<file path="src/rtl/seq_div_16_bit_pkg.sv">
// Shared definitions for the sequential restoring divider.
//   state_t            : FSM state encoding (IDLE, RUN, FIN)
//   DIV_WIDTH_DEFAULT  : default operand/result width
//   DBZ_QUOTIENT       : all-ones quotient reported on divide-by-zero.
//                        It is wide enough to be sliced down to any supported width.
package seq_div_16_bit_pkg;

  typedef enum logic [1:0] {
    IDLE = 2'b00,
    RUN  = 2'b01,
    FIN  = 2'b10
  } state_t;

  localparam int DIV_WIDTH_DEFAULT = 16;

  localparam logic [63:0] DBZ_QUOTIENT = '1;

endpackage

</file>
<file path="src/rtl/seq_div_16_bit_if.sv">
// Control-unit <-> divider handshake bundle.
//   start, dividend, divisor : request side (driven by the control unit)
//   busy, done               : progress/completion status
//   quotient, remainder      : results, held until the next operation finishes
//   div_by_zero              : set with done when the divisor was zero
// Modports:
//   master : the control unit issuing divides
//   slave  : the divider
interface seq_div_16_bit_if
  import seq_div_16_bit_pkg::*;
#(
  parameter int WIDTH = DIV_WIDTH_DEFAULT
);

  logic             start;
  logic [WIDTH-1:0] dividend;
  logic [WIDTH-1:0] divisor;
  logic             busy;
  logic             done;
  logic [WIDTH-1:0] quotient;
  logic [WIDTH-1:0] remainder;
  logic             div_by_zero;

  modport master (
    output start, dividend, divisor,
    input  busy, done, quotient, remainder, div_by_zero
  );

  modport slave (
    input  start, dividend, divisor,
    output busy, done, quotient, remainder, div_by_zero
  );

endinterface

</file>
<file path="src/rtl/seq_div_16_bit_sub.sv">
// sub_16_bit: combinational (WIDTH+1)-bit subtractor, diff = a - b.
// Implemented as a + ~b + 1; the carry out of the top bit is 1 exactly
// when a >= b, so it is exported directly as no_borrow.
//   a, b      : WIDTH+1-bit unsigned operands
//   diff      : a - b modulo 2**(WIDTH+1)
//   no_borrow : 1 when a >= b
module sub_16_bit
  import seq_div_16_bit_pkg::*;
#(
  parameter int WIDTH = DIV_WIDTH_DEFAULT
)
(
  input  logic [WIDTH:0] a,
  input  logic [WIDTH:0] b,
  output logic [WIDTH:0] diff,
  output logic           no_borrow
);

  logic [WIDTH+1:0] sum;

  assign sum       = {1'b0, a} + {1'b0, ~b} + (WIDTH+2)'(1);
  assign diff      = sum[WIDTH:0];
  assign no_borrow = sum[WIDTH+1];

endmodule

</file>
<file path="src/rtl/seq_div_16_bit.sv">
// seq_div_16_bit: multi-cycle unsigned restoring divider, one quotient bit
// per clock. A division takes WIDTH RUN cycles plus one FIN cycle; a zero
// divisor skips RUN and reports quotient = all ones, remainder = dividend.
// Ports:
//   clk   : system clock, rising edge
//   rst_n : synchronous active-low reset, aborts any operation in flight
//   bus   : slave side of seq_div_16_bit_if (start/busy/done handshake,
//           operands, quotient/remainder/div_by_zero results)
module seq_div_16_bit
  import seq_div_16_bit_pkg::*;
#(
  parameter int WIDTH = DIV_WIDTH_DEFAULT
)
(
  input  logic            clk,
  input  logic            rst_n,
  seq_div_16_bit_if.slave bus
);

  localparam int CNT_W = $clog2(WIDTH + 1);

  state_t             state;
  logic [WIDTH:0]     r_reg;
  logic [WIDTH-1:0]   q_reg;
  logic [WIDTH-1:0]   dvs_reg;
  logic [CNT_W-1:0]   count;
  logic               dbz_reg;

  logic               busy_r;
  logic               done_r;
  logic [WIDTH-1:0]   quot_r;
  logic [WIDTH-1:0]   rem_r;
  logic               dbz_r;

  logic [WIDTH:0]     r_shift;
  logic [WIDTH:0]     trial;
  logic               sub_nb;
  logic               take;
  logic               accept;

  // Shift {R,Q} left by one: the top quotient bit moves into R.
  assign r_shift = {r_reg[WIDTH-1:0], q_reg[WIDTH-1]};

  sub_16_bit #(.WIDTH(WIDTH)) u_sub (
    .a         (r_shift),
    .b         ({1'b0, dvs_reg}),
    .diff      (trial),
    .no_borrow (sub_nb)
  );

  // A set bit shifted out of R means the shifted value exceeds any divisor,
  // so the subtraction always succeeds; the modulo difference is still exact.
  assign take = sub_nb | r_reg[WIDTH];

  // busy is low in IDLE and FIN, so a start is accepted in either state.
  assign accept = bus.start && ((state == IDLE) || (state == FIN));

  always_ff @(posedge clk) begin
    if (!rst_n) begin
      state   <= IDLE;
      r_reg   <= '0;
      q_reg   <= '0;
      dvs_reg <= '0;
      count   <= '0;
      dbz_reg <= 1'b0;
      busy_r  <= 1'b0;
      done_r  <= 1'b0;
      quot_r  <= '0;
      rem_r   <= '0;
      dbz_r   <= 1'b0;
    end else begin
      done_r <= 1'b0;

      case (state)
        IDLE: ;

        RUN: begin
          r_reg <= take ? trial : r_shift;
          q_reg <= {q_reg[WIDTH-2:0], take};
          count <= count - CNT_W'(1);
          if (count == CNT_W'(1)) begin
            state  <= FIN;
            busy_r <= 1'b0;
          end
        end

        FIN: begin
          done_r <= 1'b1;
          quot_r <= q_reg;
          rem_r  <= r_reg[WIDTH-1:0];
          dbz_r  <= dbz_reg;
          state  <= IDLE;
        end

        default: state <= IDLE;
      endcase

      // A start accepted in FIN overrides the return to IDLE; the results
      // above still latch the finishing operation's old register values.
      if (accept) begin
        dvs_reg <= bus.divisor;
        count   <= CNT_W'(WIDTH);
        if (bus.divisor != '0) begin
          r_reg   <= '0;
          q_reg   <= bus.dividend;
          dbz_reg <= 1'b0;
          busy_r  <= 1'b1;
          state   <= RUN;
        end else begin
          r_reg   <= {1'b0, bus.dividend};
          q_reg   <= DBZ_QUOTIENT[WIDTH-1:0];
          dbz_reg <= 1'b1;
          state   <= FIN;
        end
      end
    end
  end

  assign bus.busy        = busy_r;
  assign bus.done        = done_r;
  assign bus.quotient    = quot_r;
  assign bus.remainder   = rem_r;
  assign bus.div_by_zero = dbz_r;

endmodule

</file>
<file path="src/flat_wrapper.sv">
// flat-port wrapper written by rule: the top's interface ports become plain ports
module seq_div_16_bit_flat import seq_div_16_bit_pkg::*;
#(
  parameter int WIDTH = DIV_WIDTH_DEFAULT
)
  (clk, rst_n, bus_start, bus_dividend, bus_divisor, bus_busy, bus_done, bus_quotient, bus_remainder, bus_div_by_zero);
  seq_div_16_bit_if #(.WIDTH(WIDTH)) bus_i ();
  input  logic clk;
  input  logic rst_n;
  input wire logic [$bits(bus_i.start)-1:0] bus_start;
  input wire logic [$bits(bus_i.dividend)-1:0] bus_dividend;
  input wire logic [$bits(bus_i.divisor)-1:0] bus_divisor;
  output wire logic [$bits(bus_i.busy)-1:0] bus_busy;
  output wire logic [$bits(bus_i.done)-1:0] bus_done;
  output wire logic [$bits(bus_i.quotient)-1:0] bus_quotient;
  output wire logic [$bits(bus_i.remainder)-1:0] bus_remainder;
  output wire logic [$bits(bus_i.div_by_zero)-1:0] bus_div_by_zero;
  assign bus_i.start = bus_start;
  assign bus_i.dividend = bus_dividend;
  assign bus_i.divisor = bus_divisor;
  assign bus_busy = bus_i.busy;
  assign bus_done = bus_i.done;
  assign bus_quotient = bus_i.quotient;
  assign bus_remainder = bus_i.remainder;
  assign bus_div_by_zero = bus_i.div_by_zero;
  seq_div_16_bit #(.WIDTH(WIDTH)) u_core (.clk(clk), .rst_n(rst_n), .bus(bus_i));
endmodule
</file>
<file path="config.mk">
export PLATFORM = asap7
export DESIGN_NAME = seq_div_16_bit_flat
export DESIGN_NICKNAME = d
export VERILOG_FILES = /design/src/rtl/seq_div_16_bit_pkg.sv /design/src/rtl/seq_div_16_bit_if.sv /design/src/rtl/seq_div_16_bit_sub.sv /design/src/rtl/seq_div_16_bit.sv /design/src/flat_wrapper.sv
export SDC_FILE = /design/constraint.sdc
export NUM_CORES = 1
export LEC_CHECK = 0
export BUFFER_PORTS_ARGS = -buffer_cell BUFx4_ASAP7_75t_R
export CAP_MARGIN = 10
export CORE_UTILIZATION = 56
export CORNER = BC
export CTS_CLUSTER_SIZE = 12
export DETAILED_ROUTE_END_ITERATION = 10
export PLACE_DENSITY = 0.82
export SLEW_MARGIN = 20
export SYNTH_ARGS = -nofsm -noshare
export SYNTH_HDL_FRONTEND = slang
export SYNTH_SLANG_ARGS = --single-unit
export TNS_END_PERCENT = 100
</file>
<file path="constraint.sdc">
# times in ps, capacitances in fF
create_clock -name clk -period 305 [get_ports clk]
set_input_delay 15.25 -clock clk [delete_from_list [all_inputs] [get_ports clk]]
set_output_delay 15.25 -clock clk [all_outputs]
set_load 2 [all_outputs]
</file>
Word level (Yosys, flattened, before mapping)
Cells that the tools add are included.
- register bits: 92
- bits of input ports: 35
- word-level logic and storage cells: 49
- output and inout port bits: 35
- muxes and demuxes: 19
- bitwise logic cells: 3
- reductions and logical operators: 7
- equal/unequal tests: 5
- add/subtract/negate cells: 3
- operators with widths (kind ; number):
    $mux W16 ; 4
    $mux W17 ; 3
    $add A17 B17 Y18 ; 1
    $add A18 B1 Y18 const B ; 1
    $not A16 Y17 ; 1
    $reduce_bool A16 Y1 ; 1
    $mux W5 ; 2
    $mux W1 ; 6
    $mux W2 ; 3
    $eq A5 B1 Y1 const B ; 1
    $sub A5 B1 Y5 const B ; 1
    $pmux W2 S2 ; 1
    $ne A3 B1 Y1 const B ; 1
    $eq A2 B1 Y1 const B ; 1
    $eq A2 B2 Y1 const B ; 1
    $logic_not A2 Y1 ; 1
    $ne A2 B1 Y1 const B ; 1
    $reduce_and A2 Y1 ; 1
    $reduce_bool A2 Y1 ; 1
    $reduce_or A2 Y1 ; 1
    $logic_and A1 B1 Y1 ; 1
    $logic_or A1 B1 Y1 ; 1
    $not A1 Y1 ; 1
    $or A1 B1 Y1 ; 1

Logic depth before layout (Yosys ltp)
Gate-level depths: netlist (run 1).
- word-level depth: 7
- mapped depth: 11

Hierarchy
Synthesis (run 1) repeated with hierarchy kept, for this count alone.
- cells, all modules: 658
- area, all modules: 81.356 µm²
- modules (own cells, without submodules) (module ; instances ; area each (µm²) ; cells an instance ; sequential area each (µm²)):
    seq_div_16_bit ; 1 ; 67.199 ; 530 ; 26.827
    sub_16_bit ; 1 ; 14.157 ; 128 ; 0.000

Least setup slack after synthesis (run 1)
OpenSTA, ideal clock, no wires.
- path type: register -> register
- start point: reg u_core.dvs_reg[3]
- end point: reg u_core.r_reg[6]
- path slack: 42.2 ps
- period minus slack after synthesis: 262.8 ps
- stages on the path, launching flop included: 9
- arrival: 247.7 ps
- setup time: 15.1 ps
- cells stage by stage: DFFHQNx1 XNOR2x2 AND4x1 OA31x2 OA21x2 AOI211x1 OR4x1 NOR3x1 OA31x2
- word-level cells in the longest chain between the ends: 7
- RTL lines (item ; RTL line ; source):
    start: declaration ; seq_div_16_bit.sv:25 ; logic [WIDTH-1:0] dvs_reg;
    start signal: assignment ; seq_div_16_bit.sv:101 ; dvs_reg <= bus.divisor;
    $not A16 Y17 (*) ; seq_div_16_bit_sub.sv:21 ; assign sum = {1'b0, a} + {1'b0, ~b} + (WIDTH+2)'(1);
    $add A17 B17 Y18 (*) ; seq_div_16_bit_sub.sv:21 ;
    $add A18 B1 Y18 (*) ; seq_div_16_bit_sub.sv:21 ;
    $or A1 B1 Y1 ; seq_div_16_bit.sv:53 ; assign take = sub_nb | r_reg[WIDTH];
    $mux W17 (*) ; seq_div_16_bit.sv:78 ; r_reg <= take ? trial : r_shift;
    $mux W17 (*) ; seq_div_16_bit.sv:74 ; case (state)
    $mux W17 (*) ; seq_div_16_bit.sv:100 ; if (accept) begin
    end signal: assignment ; seq_div_16_bit.sv:78 ;
    end signal: assignment ; seq_div_16_bit.sv:110 ; r_reg <= {1'b0, bus.dividend};
    end: declaration ; seq_div_16_bit.sv:23 ; logic [WIDTH:0] r_reg;
Every way passes the cells marked *; elsewhere a longest branch is shown, timed or not. The select of a mux whose other input is x is not followed.
A chain may end at the register's enable or synchronous reset.

Final worst setup path (run 1)
- start point: reg u_core.r_reg[8]
- end point: reg u_core.r_reg[11]
- word-level cells in the longest chain between the ends: 6
- RTL lines (item ; RTL line):
    $add A17 B17 Y18 (*) ; seq_div_16_bit_sub.sv:21
    $add A18 B1 Y18 (*) ; seq_div_16_bit_sub.sv:21
    $or A1 B1 Y1 ; seq_div_16_bit.sv:53
    $mux W17 (*) ; seq_div_16_bit.sv:78
    $mux W17 (*) ; seq_div_16_bit.sv:74
    $mux W17 (*) ; seq_div_16_bit.sv:100
Marks and branches as above.

==> impl_summary.log, run 1 <==
INFO  metric outcome = complete, no violations
INFO  metric layout-area-overhead-vs-synth = 14.0%
INFO  metric critical_path_required = 347 ps
INFO  metric worstSetupEndpointType = flop
INFO  metric cp_common_cell = OA21x2
INFO  metric worst_hold_path_type = in2reg
INFO  metric stdcell_count = 810
INFO  metric power_per_cell_area = approximately 17000 nW/um2
INFO  metric setup_viol_count_final = 0
INFO  metric num_vias = 6366
INFO  metric layout_min_cycle_time = 283 ps
INFO  metric seqCellArea = 26.8 um2
INFO  metric dpl.cell_count = a little under 800
INFO  metric die_w = 14.2 um
INFO  metric top_library_cells_by_usage_in_the_layout_fill_and_taps_aside = DFFHQNx1, OA211x2, BUFx4
INFO  metric synth_nets = 679
INFO  metric ctsLongestPathBuffers = 2
INFO  metric first_global_vias = 5782
INFO  metric synth_sequential_area_ratio = between 30% and 40%
INFO  metric rsz_0062_raised_after_global_routing = no
INFO  metric final_max_slew_viol_count = 0
INFO  metric drt_drc_violations_left = 0
INFO  metric gp_congestion = 0.562
INFO  metric r2r_cells = 8
INFO  metric tritoncts = done
INFO  metric syn_avg_cell_area = roughly 0.13 um2
INFO  metric multi_input_comb_area = 49.3 um2
INFO  metric max-vdd-ir-drop = 4.14 mV
INFO  metric synth-seq-cells = 92
INFO  metric die_y = 14.2 um
INFO  metric r2r_setup_slack = 22 ps
INFO  metric cp-start-kind = flop
INFO  metric yosysUniqueCellTypes = 38
INFO  metric detail-route-antenna-nets = 0
INFO  metric finalNetCount = 753
INFO  metric crit_path_buf_inv_count = 1
INFO  metric rr_endpoint = u_core.r_reg[11]$_SDFFE_PN0P_
INFO  metric beginning_of_the_worst_hold_path = bus_dividend[3]
INFO  metric fillers = 706
INFO  metric mostFrequentLayoutCell = DFFHQNx1
INFO  metric crit_chain = INVx1 > AO22x1 > AO32x1 > OR3x1 > AOI211x1 > OA21x2 > AO221x1 > OA21x2
INFO  metric cellLeakagePower = just over 60 nW
INFO  metric synth_area_leaders = DFFHQNx1, OA211x2, NAND2x1, OA21x2, INVx1
INFO  metric grt-ovfl-total = 0
INFO  metric proportion_of_layout_cells_with_a_drive_suffix_above_1 = between 40% and 50%
INFO  metric worstMarginPinSlew = 125 ps
INFO  metric cts_root_buf = BUFx4
INFO  metric cts_max_level = 3
INFO  metric cp_top_family = compound AO/OA/AOI/OAI gates
INFO  metric floorplan.rows = 44
INFO  metric max_cap_violations = 0
INFO  metric timing.max_slew.rel_slack = 60.9%
INFO  metric detail_route.vias_per_cell = approximately 8
INFO  metric timing.setup.tns = 0 ps
INFO  metric fin_skew = 4.32 ps
INFO  metric insertion_delay = 50 ps
INFO  metric critical_path_arrival = 325 ps
INFO  metric yosysTopAreaCellShare = 32.4%
INFO  metric synth_async_sr_flop_share = 0%
INFO  metric finalWirelength = approximately 1.8 mm
INFO  metric placeableCoreArea = 144 um2
INFO  metric cp_slowest_cell = DFFHQNx1
INFO  metric worst_hold_slack = 2.35 ps
INFO  metric clk_transition_reported_paths = 23 ps
INFO  metric largest_register_ffs = 17
INFO  metric syn_area = 82.7 um2
INFO  metric hold_depth = 3
INFO  metric track_usage = 11.0%
INFO  metric finalHoldViolCount = 0
INFO  metric min_to = u_core.r_reg[3]$_SDFFE_PN0P_
INFO  metric dieArea = 200 um2
INFO  metric crit_path_max_fanout = 9
INFO  metric synth-warning-count = 1
INFO  metric achievable-frequency = 3530 MHz
INFO  metric cts-resized-gates = 0
INFO  metric diodes = 0
INFO  metric floorplan.io_pins = 70
INFO  metric start_util = 57.5%
INFO  metric drt_first_iter_violations = 184
INFO  metric pin_count_of_the_biggest_net_entering_global_routing = 89
INFO  metric synthDominantAreaCellType = DFFHQNx1
INFO  metric portBuffers = roughly 70
INFO  metric dr.pass1.iters = 4
INFO  metric grt_pass1_wl = about 2.8 mm
INFO  metric critical_path.max_stage_delay = around 52 ps
INFO  metric post_drt_wl_per_cell = 2.17 um
INFO  metric critical_path_class = reg2reg
INFO  metric place_hpwl = 1.30 mm
INFO  metric synth_flop_cell = DFFHQNx1
INFO  metric min_period_over_period = between 90% and 100%
INFO  metric regToRegStartpoint = u_core.r_reg[8]$_SDFFE_PN0P_
INFO  metric tritoncts_num_sinks = 92
INFO  metric post_synth_inst_count = 643
INFO  metric numCtsBuffers = 9
[cell families after synthesis]
logic type	synth area share, %
flip-flops	32.4
AO/OA/AOI/OAI	31.3
adder cells (fa/ha/maj)	0.723
buffers and inverters	7.95
XOR/XNOR	5.31
AND/OR/NAND/NOR	22.3
[per-layer routing]
layer / part of all wire, % / wire, um / GRT usage, % / up-vias
M4: 11 / 190 / 2.42 / 56
M6: 0 / 0 / 0 / 0
M2: 35 / 619 / 24.3 / 3447
M5: 3.2 / 56 / 3.47 / 2
M7: 0 / 0 / 0 / -
M3: 51 / 890 / 23.0 / 447
M1: - / - / - / 2414
[synth_stat cells, drive strengths merged, types with 5 or more instances]
master	instances
OR4	9
AO32	5
OR3	33
NOR2	18
INV	74
NOR3	11
XOR2	8
AO21	28
OA211	80
BUF	42
AND2	23
AOI21	6
OR2	22
AND3	20
OA21	43
XNOR2	19
AO221	7
AND4	6
AO211	5
DFFHQN	92
OA31	14
NAND2	51
AO22	5
[worst reg2reg max path, stage by stage, from the launching register on]
cell and delay [ps]:
DFFHQNx1 52, INVx1 26, AO22x1 30, AO32x1 34, OR3x1 29, AOI211x1 37, OA21x2 28, AO221x1 22
OA21x2 18
[where the power goes]
part           internal [mW]  total, mW  switching, mW
sequential             0.523      0.569         0.0461
combinational          0.375      0.726          0.351
clock                  0.156      0.332          0.176
[layout make-up]
type                    instances  share of cell area, %
multi-input cells             435                   52.3
inverters                      74                   3.45
clock buffers                  12                   1.81
repair buffers                105                   10.6
well taps                      88                   2.72
clock inverters                 4                  0.665
flip-flops and latches         92                   28.5
[stage by stage]
stage | worst slack [ps] | cell area (um2) | total power, mW | util (%)
after floorplan | 42.2 | 82.7 | 1.20 | -
after global placement | 30.9 | 90.4 | 1.29 | 62.9
after detailed placement | 26.4 | 90.4 | 1.30 | 62.9
after CTS | 28.3 | 93.9 | 1.62 | 65.4
after global routing | 17.7 | 94.3 | 1.67 | 65.6
final | 22.0 | 94.3 | 1.63 | 65.6
[what timing repair did]
action	in CTS	in global routing
hold buffers	16	5
hold endpoints to repair	15	5
setup buffers	0	0
[worst max path at each step]
stage	start	to	slack, ps	cells after the start
floorplan	u_core.dvs_reg[3]$_SDFFE_PN0P_	u_core.r_reg[6]$_SDFFE_PN0P_	42	8
detailed placement	u_core.dvs_reg[3]$_SDFFE_PN0P_	u_core.r_reg[6]$_SDFFE_PN0P_	26	8
global route	u_core.dvs_reg[3]$_SDFFE_PN0P_	u_core.r_reg[6]$_SDFFE_PN0P_	18	8
finish	u_core.r_reg[8]$_SDFFE_PN0P_	u_core.r_reg[11]$_SDFFE_PN0P_	22	8
global placement	u_core.dvs_reg[3]$_SDFFE_PN0P_	u_core.r_reg[6]$_SDFFE_PN0P_	31	8
CTS	u_core.dvs_reg[3]$_SDFFE_PN0P_	u_core.r_reg[6]$_SDFFE_PN0P_	28	8
No activity file was read; power rests on OpenSTA's default activity.
==> inputs of run 2 (changes only) <==
Settings changed: PLACE_DENSITY 0.82 to 0.85.
==> impl_summary.log, run 2 (synthesis gave the netlist of run 1 again) <==
INFO  metric outcome = complete, no violations (unchanged)
INFO  metric ctsLongestPathBuffers = 2 (unchanged)
INFO  metric place_hpwl = 1.31 mm (was 1.30 mm)
INFO  metric post_drt_wl_per_cell = 2.20 um (was 2.17 um)
INFO  metric cp_common_cell = OR3x1 (was OA21x2)
INFO  metric seqPwrFrac = 35.9% (was 35.0%)
INFO  metric rr_endpoint = u_core.r_reg[3]$_SDFFE_PN0P_ (was u_core.r_reg[11]$_SDFFE_PN0P_)
INFO  metric hold_depth = 3 (unchanged)
INFO  metric share_comb_of_total_power = 45.8% (was 44.6%)
INFO  metric design_area = 93.5 um2 (was 94.3 um2)
INFO  metric portBuffers = 69 (unchanged)
INFO  metric grt-ovfl-total = 0 (unchanged)
INFO  metric detail_route.vias_per_cell = 7.85 (was 7.86)
INFO  metric top_library_cells_by_usage_in_the_layout_fill_and_taps_aside = DFFHQNx1, OA211x2, BUFx4 (unchanged)
INFO  metric finalWirelength = 1.78 mm (was 1.76 mm)
INFO  metric crit_path_max_fanout = 9 (unchanged)
INFO  metric finalNetCount = 750 (was 753)
INFO  metric largest_register_ffs = 17 (unchanged)
INFO  metric max_cap_violations = 0 (unchanged)
INFO  metric cellLeakagePower = 61.0 nW (was 61.6 nW)
INFO  metric first_global_vias = 5798 (was 5782)
INFO  metric final_max_slew_viol_count = 0 (unchanged)
INFO  metric critical_path_arrival = 329 ps (was 325 ps)
INFO  metric swShare = 35.7% (was 35.2%)
INFO  metric cts_hold_buf = 12 (was 16)
INFO  metric pin_count_of_the_biggest_net_entering_global_routing = 89 (unchanged)
INFO  metric finalHoldViolCount = 0 (unchanged)
INFO  metric power.net_switching = 567 uW (was 573 uW)
INFO  metric floorplan.io_pins = 70 (unchanged)
INFO  metric r2r_cells = 8 (unchanged)
INFO  metric tritoncts_num_sinks = 92 (unchanged)
INFO  metric insertion_delay = 50 ps (about the same)
INFO  metric timing.setup.tns = 0 ps (unchanged)
INFO  metric power_per_cell_area = 17000 nW/um2 (was 17300 nW/um2)
INFO  metric dr.pass1.iters = 4 (unchanged)
INFO  metric placeableCoreArea = 144 um2 (unchanged)
INFO  metric cts_root_buf = BUFx4 (unchanged)
INFO  metric regToRegStartpoint = u_core.r_reg[8]$_SDFFE_PN0P_ (unchanged)
INFO  metric critical_path.max_stage_delay = 52 ps (about the same)
INFO  metric critical_path_required = 347 ps (about the same)
INFO  metric cts_max_level = 3 (unchanged)
INFO  metric crit_chain = INVx1 > AO22x1 > AO32x1 > OR3x1 > AOI211x1 > OR3x1 > AND3x1 > OA31x2 (was INVx1 > AO22x1 > AO32x1 > OR3x1 > AOI211x1 > OA21x2 > AO221x1 > OA21x2)
INFO  metric cp-start-kind = flop (unchanged)
INFO  metric diodes = 0 (unchanged)
INFO  metric min_period_over_period = 93.9% (was 92.8%)
INFO  metric beginning_of_the_worst_hold_path = bus_divisor[14] (was bus_dividend[3])
INFO  metric numCtsBuffers = 9 (unchanged)
INFO  metric layout_min_cycle_time = 286 ps (was 283 ps)
INFO  metric tritoncts = done (unchanged)
INFO  metric num_vias = 6333 (was 6366)
INFO  metric fin_skew = 3.48 ps (was 4.32 ps)
INFO  metric mostFrequentLayoutCell = DFFHQNx1 (unchanged)
INFO  metric fillers = 706 (unchanged)
INFO  metric cp_slowest_cell = DFFHQNx1 (unchanged)
INFO  metric r2r_setup_slack = 19 ps (was 22 ps)
INFO  metric layout-area-overhead-vs-synth = 13.1% (was 14.0%)
INFO  metric cts-resized-gates = 0 (unchanged)
INFO  metric clock_power_share = 18.2% (was 20.4%)
INFO  metric floorplan.rows = 44 (unchanged)
INFO  metric die_y = 14.2 um (unchanged)
INFO  metric rsz_0062_raised_after_global_routing = no (unchanged)
INFO  metric critical_path_class = reg2reg (unchanged)
INFO  metric worstMarginPinSlew = 154 ps (was 125 ps)
INFO  metric detail-route-antenna-nets = 0 (unchanged)
INFO  metric proportion_of_layout_cells_with_a_drive_suffix_above_1 = 47.3% (was 47.5%)
INFO  metric crit_start = u_core.r_reg[8]$_SDFFE_PN0P_ (unchanged)
INFO  metric drt_first_iter_violations = 163 (was 184)
INFO  metric start_util = 57.5% (unchanged)
INFO  metric dieArea = 200 um2 (unchanged)
INFO  metric min_to = u_core.dvs_reg[14]$_SDFFE_PN0P_ (was u_core.r_reg[3]$_SDFFE_PN0P_)
INFO  metric worstSetupEndpointType = flop (unchanged)
INFO  metric gp_congestion = 0.583 (was 0.562)
INFO  metric track_usage = 11.0% (about the same)
INFO  metric setup_viol_count_final = 0 (unchanged)
INFO  metric post_cts.repair.setup_buffers = 0 (unchanged)
INFO  metric drt_drc_violations_left = 0 (unchanged)
INFO  metric timing.max_slew.rel_slack = 51.9% (was 60.9%)
INFO  metric detailed_place.area = 90.3 um2 (was 90.4 um2)
INFO  metric max-vdd-ir-drop = 3.93 mV (was 4.14 mV)
INFO  metric grt_pass1_wl = 2.79 mm (was 2.80 mm)
INFO  metric worst_hold_path_type = in2reg (unchanged)
INFO  metric achievable-frequency = 3490 MHz (was 3530 MHz)
INFO  metric power.internal = 1.02 mW (was 1.05 mW)
INFO  metric die_w = 14.2 um (unchanged)
INFO  metric clk_transition_reported_paths = 22 ps (was 23 ps)
-- run 2: how the worst max path moves through the flow --
stage | cells after the start | slack (ps) | to
finish | 8 | 19 | u_core.r_reg[3]$_SDFFE_PN0P_
global route | 8 | 15 | u_core.r_reg[3]$_SDFFE_PN0P_
CTS | 8 | 25 | u_core.r_reg[6]$_SDFFE_PN0P_
detailed placement | 8 | 24 | u_core.r_reg[6]$_SDFFE_PN0P_
global placement | 8 | 30 | u_core.r_reg[6]$_SDFFE_PN0P_
floorplan | 8 | 42 | u_core.r_reg[6]$_SDFFE_PN0P_
-- run 2: stage by stage --
| step | utilization [%] | total power, mW | instances | hold WS (ps) | setup WS, ps |
|---|---|---|---|---|---|
| after CTS | 64.7 | 1.58 | 800 | 0.0795 | 24.6 |
| after floorplan | - | 1.20 | 643 | 26.3 | 42.2 |
| after global placement | 62.9 | 1.29 | 772 | 43.5 | 30.4 |
| final | 65.1 | 1.59 | 807 | 2.33 | 18.6 |
| after detailed placement | 62.9 | 1.30 | 772 | 43.7 | 23.8 |
| after global routing | 65.1 | 1.63 | 807 | 0.204 | 15.0 |
-- run 2: routing by layer --
layer	track usage [%]	vias up	wire length (um)
M1	-	2411	-
M2	23.8	3420	637
M3	22.8	430	891
M4	2.40	68	170
M5	4.35	2	79
M6	0	2	0
M7	0	-	0
-- run 2: power by group through the flow --
stage	clock network [mW]	registers [mW]	logic [mW]
3_5_place_dp	0	0.588	0.712
4_1_cts	0.290	0.570	0.718
2_1_floorplan	0	0.575	0.624
3_3_place_gp	0	0.587	0.701
5_1_grt	0.302	0.573	0.751
6_report	0.290	0.570	0.728
-- run 2: worst max-delay path: cells and delay by family (launching register included) --
family | cells | cell delay, ps
AO/OA/AOI/OAI | 4 | 124
AND/OR/NAND/NOR | 3 | 73
buffers and inverters | 1 | 26
flip-flops | 1 | 52
-- run 2: cell type report --
| class | instances | area, um2 | share of cell area (%) |
|---|---|---|---|
| Clock buffer | 13 | 1.46 | 1.56 |
| Clock inverter | 3 | 0.335 | 0.359 |
| Inverter | 74 | 3.25 | 3.48 |
| Multi-Input combinational cell | 435 | 49.3 | 52.7 |
| Sequential cell | 92 | 26.8 | 28.7 |
| Tap cell | 88 | 2.57 | 2.74 |
| Timing Repair Buffer | 102 | 9.77 | 10.4 |
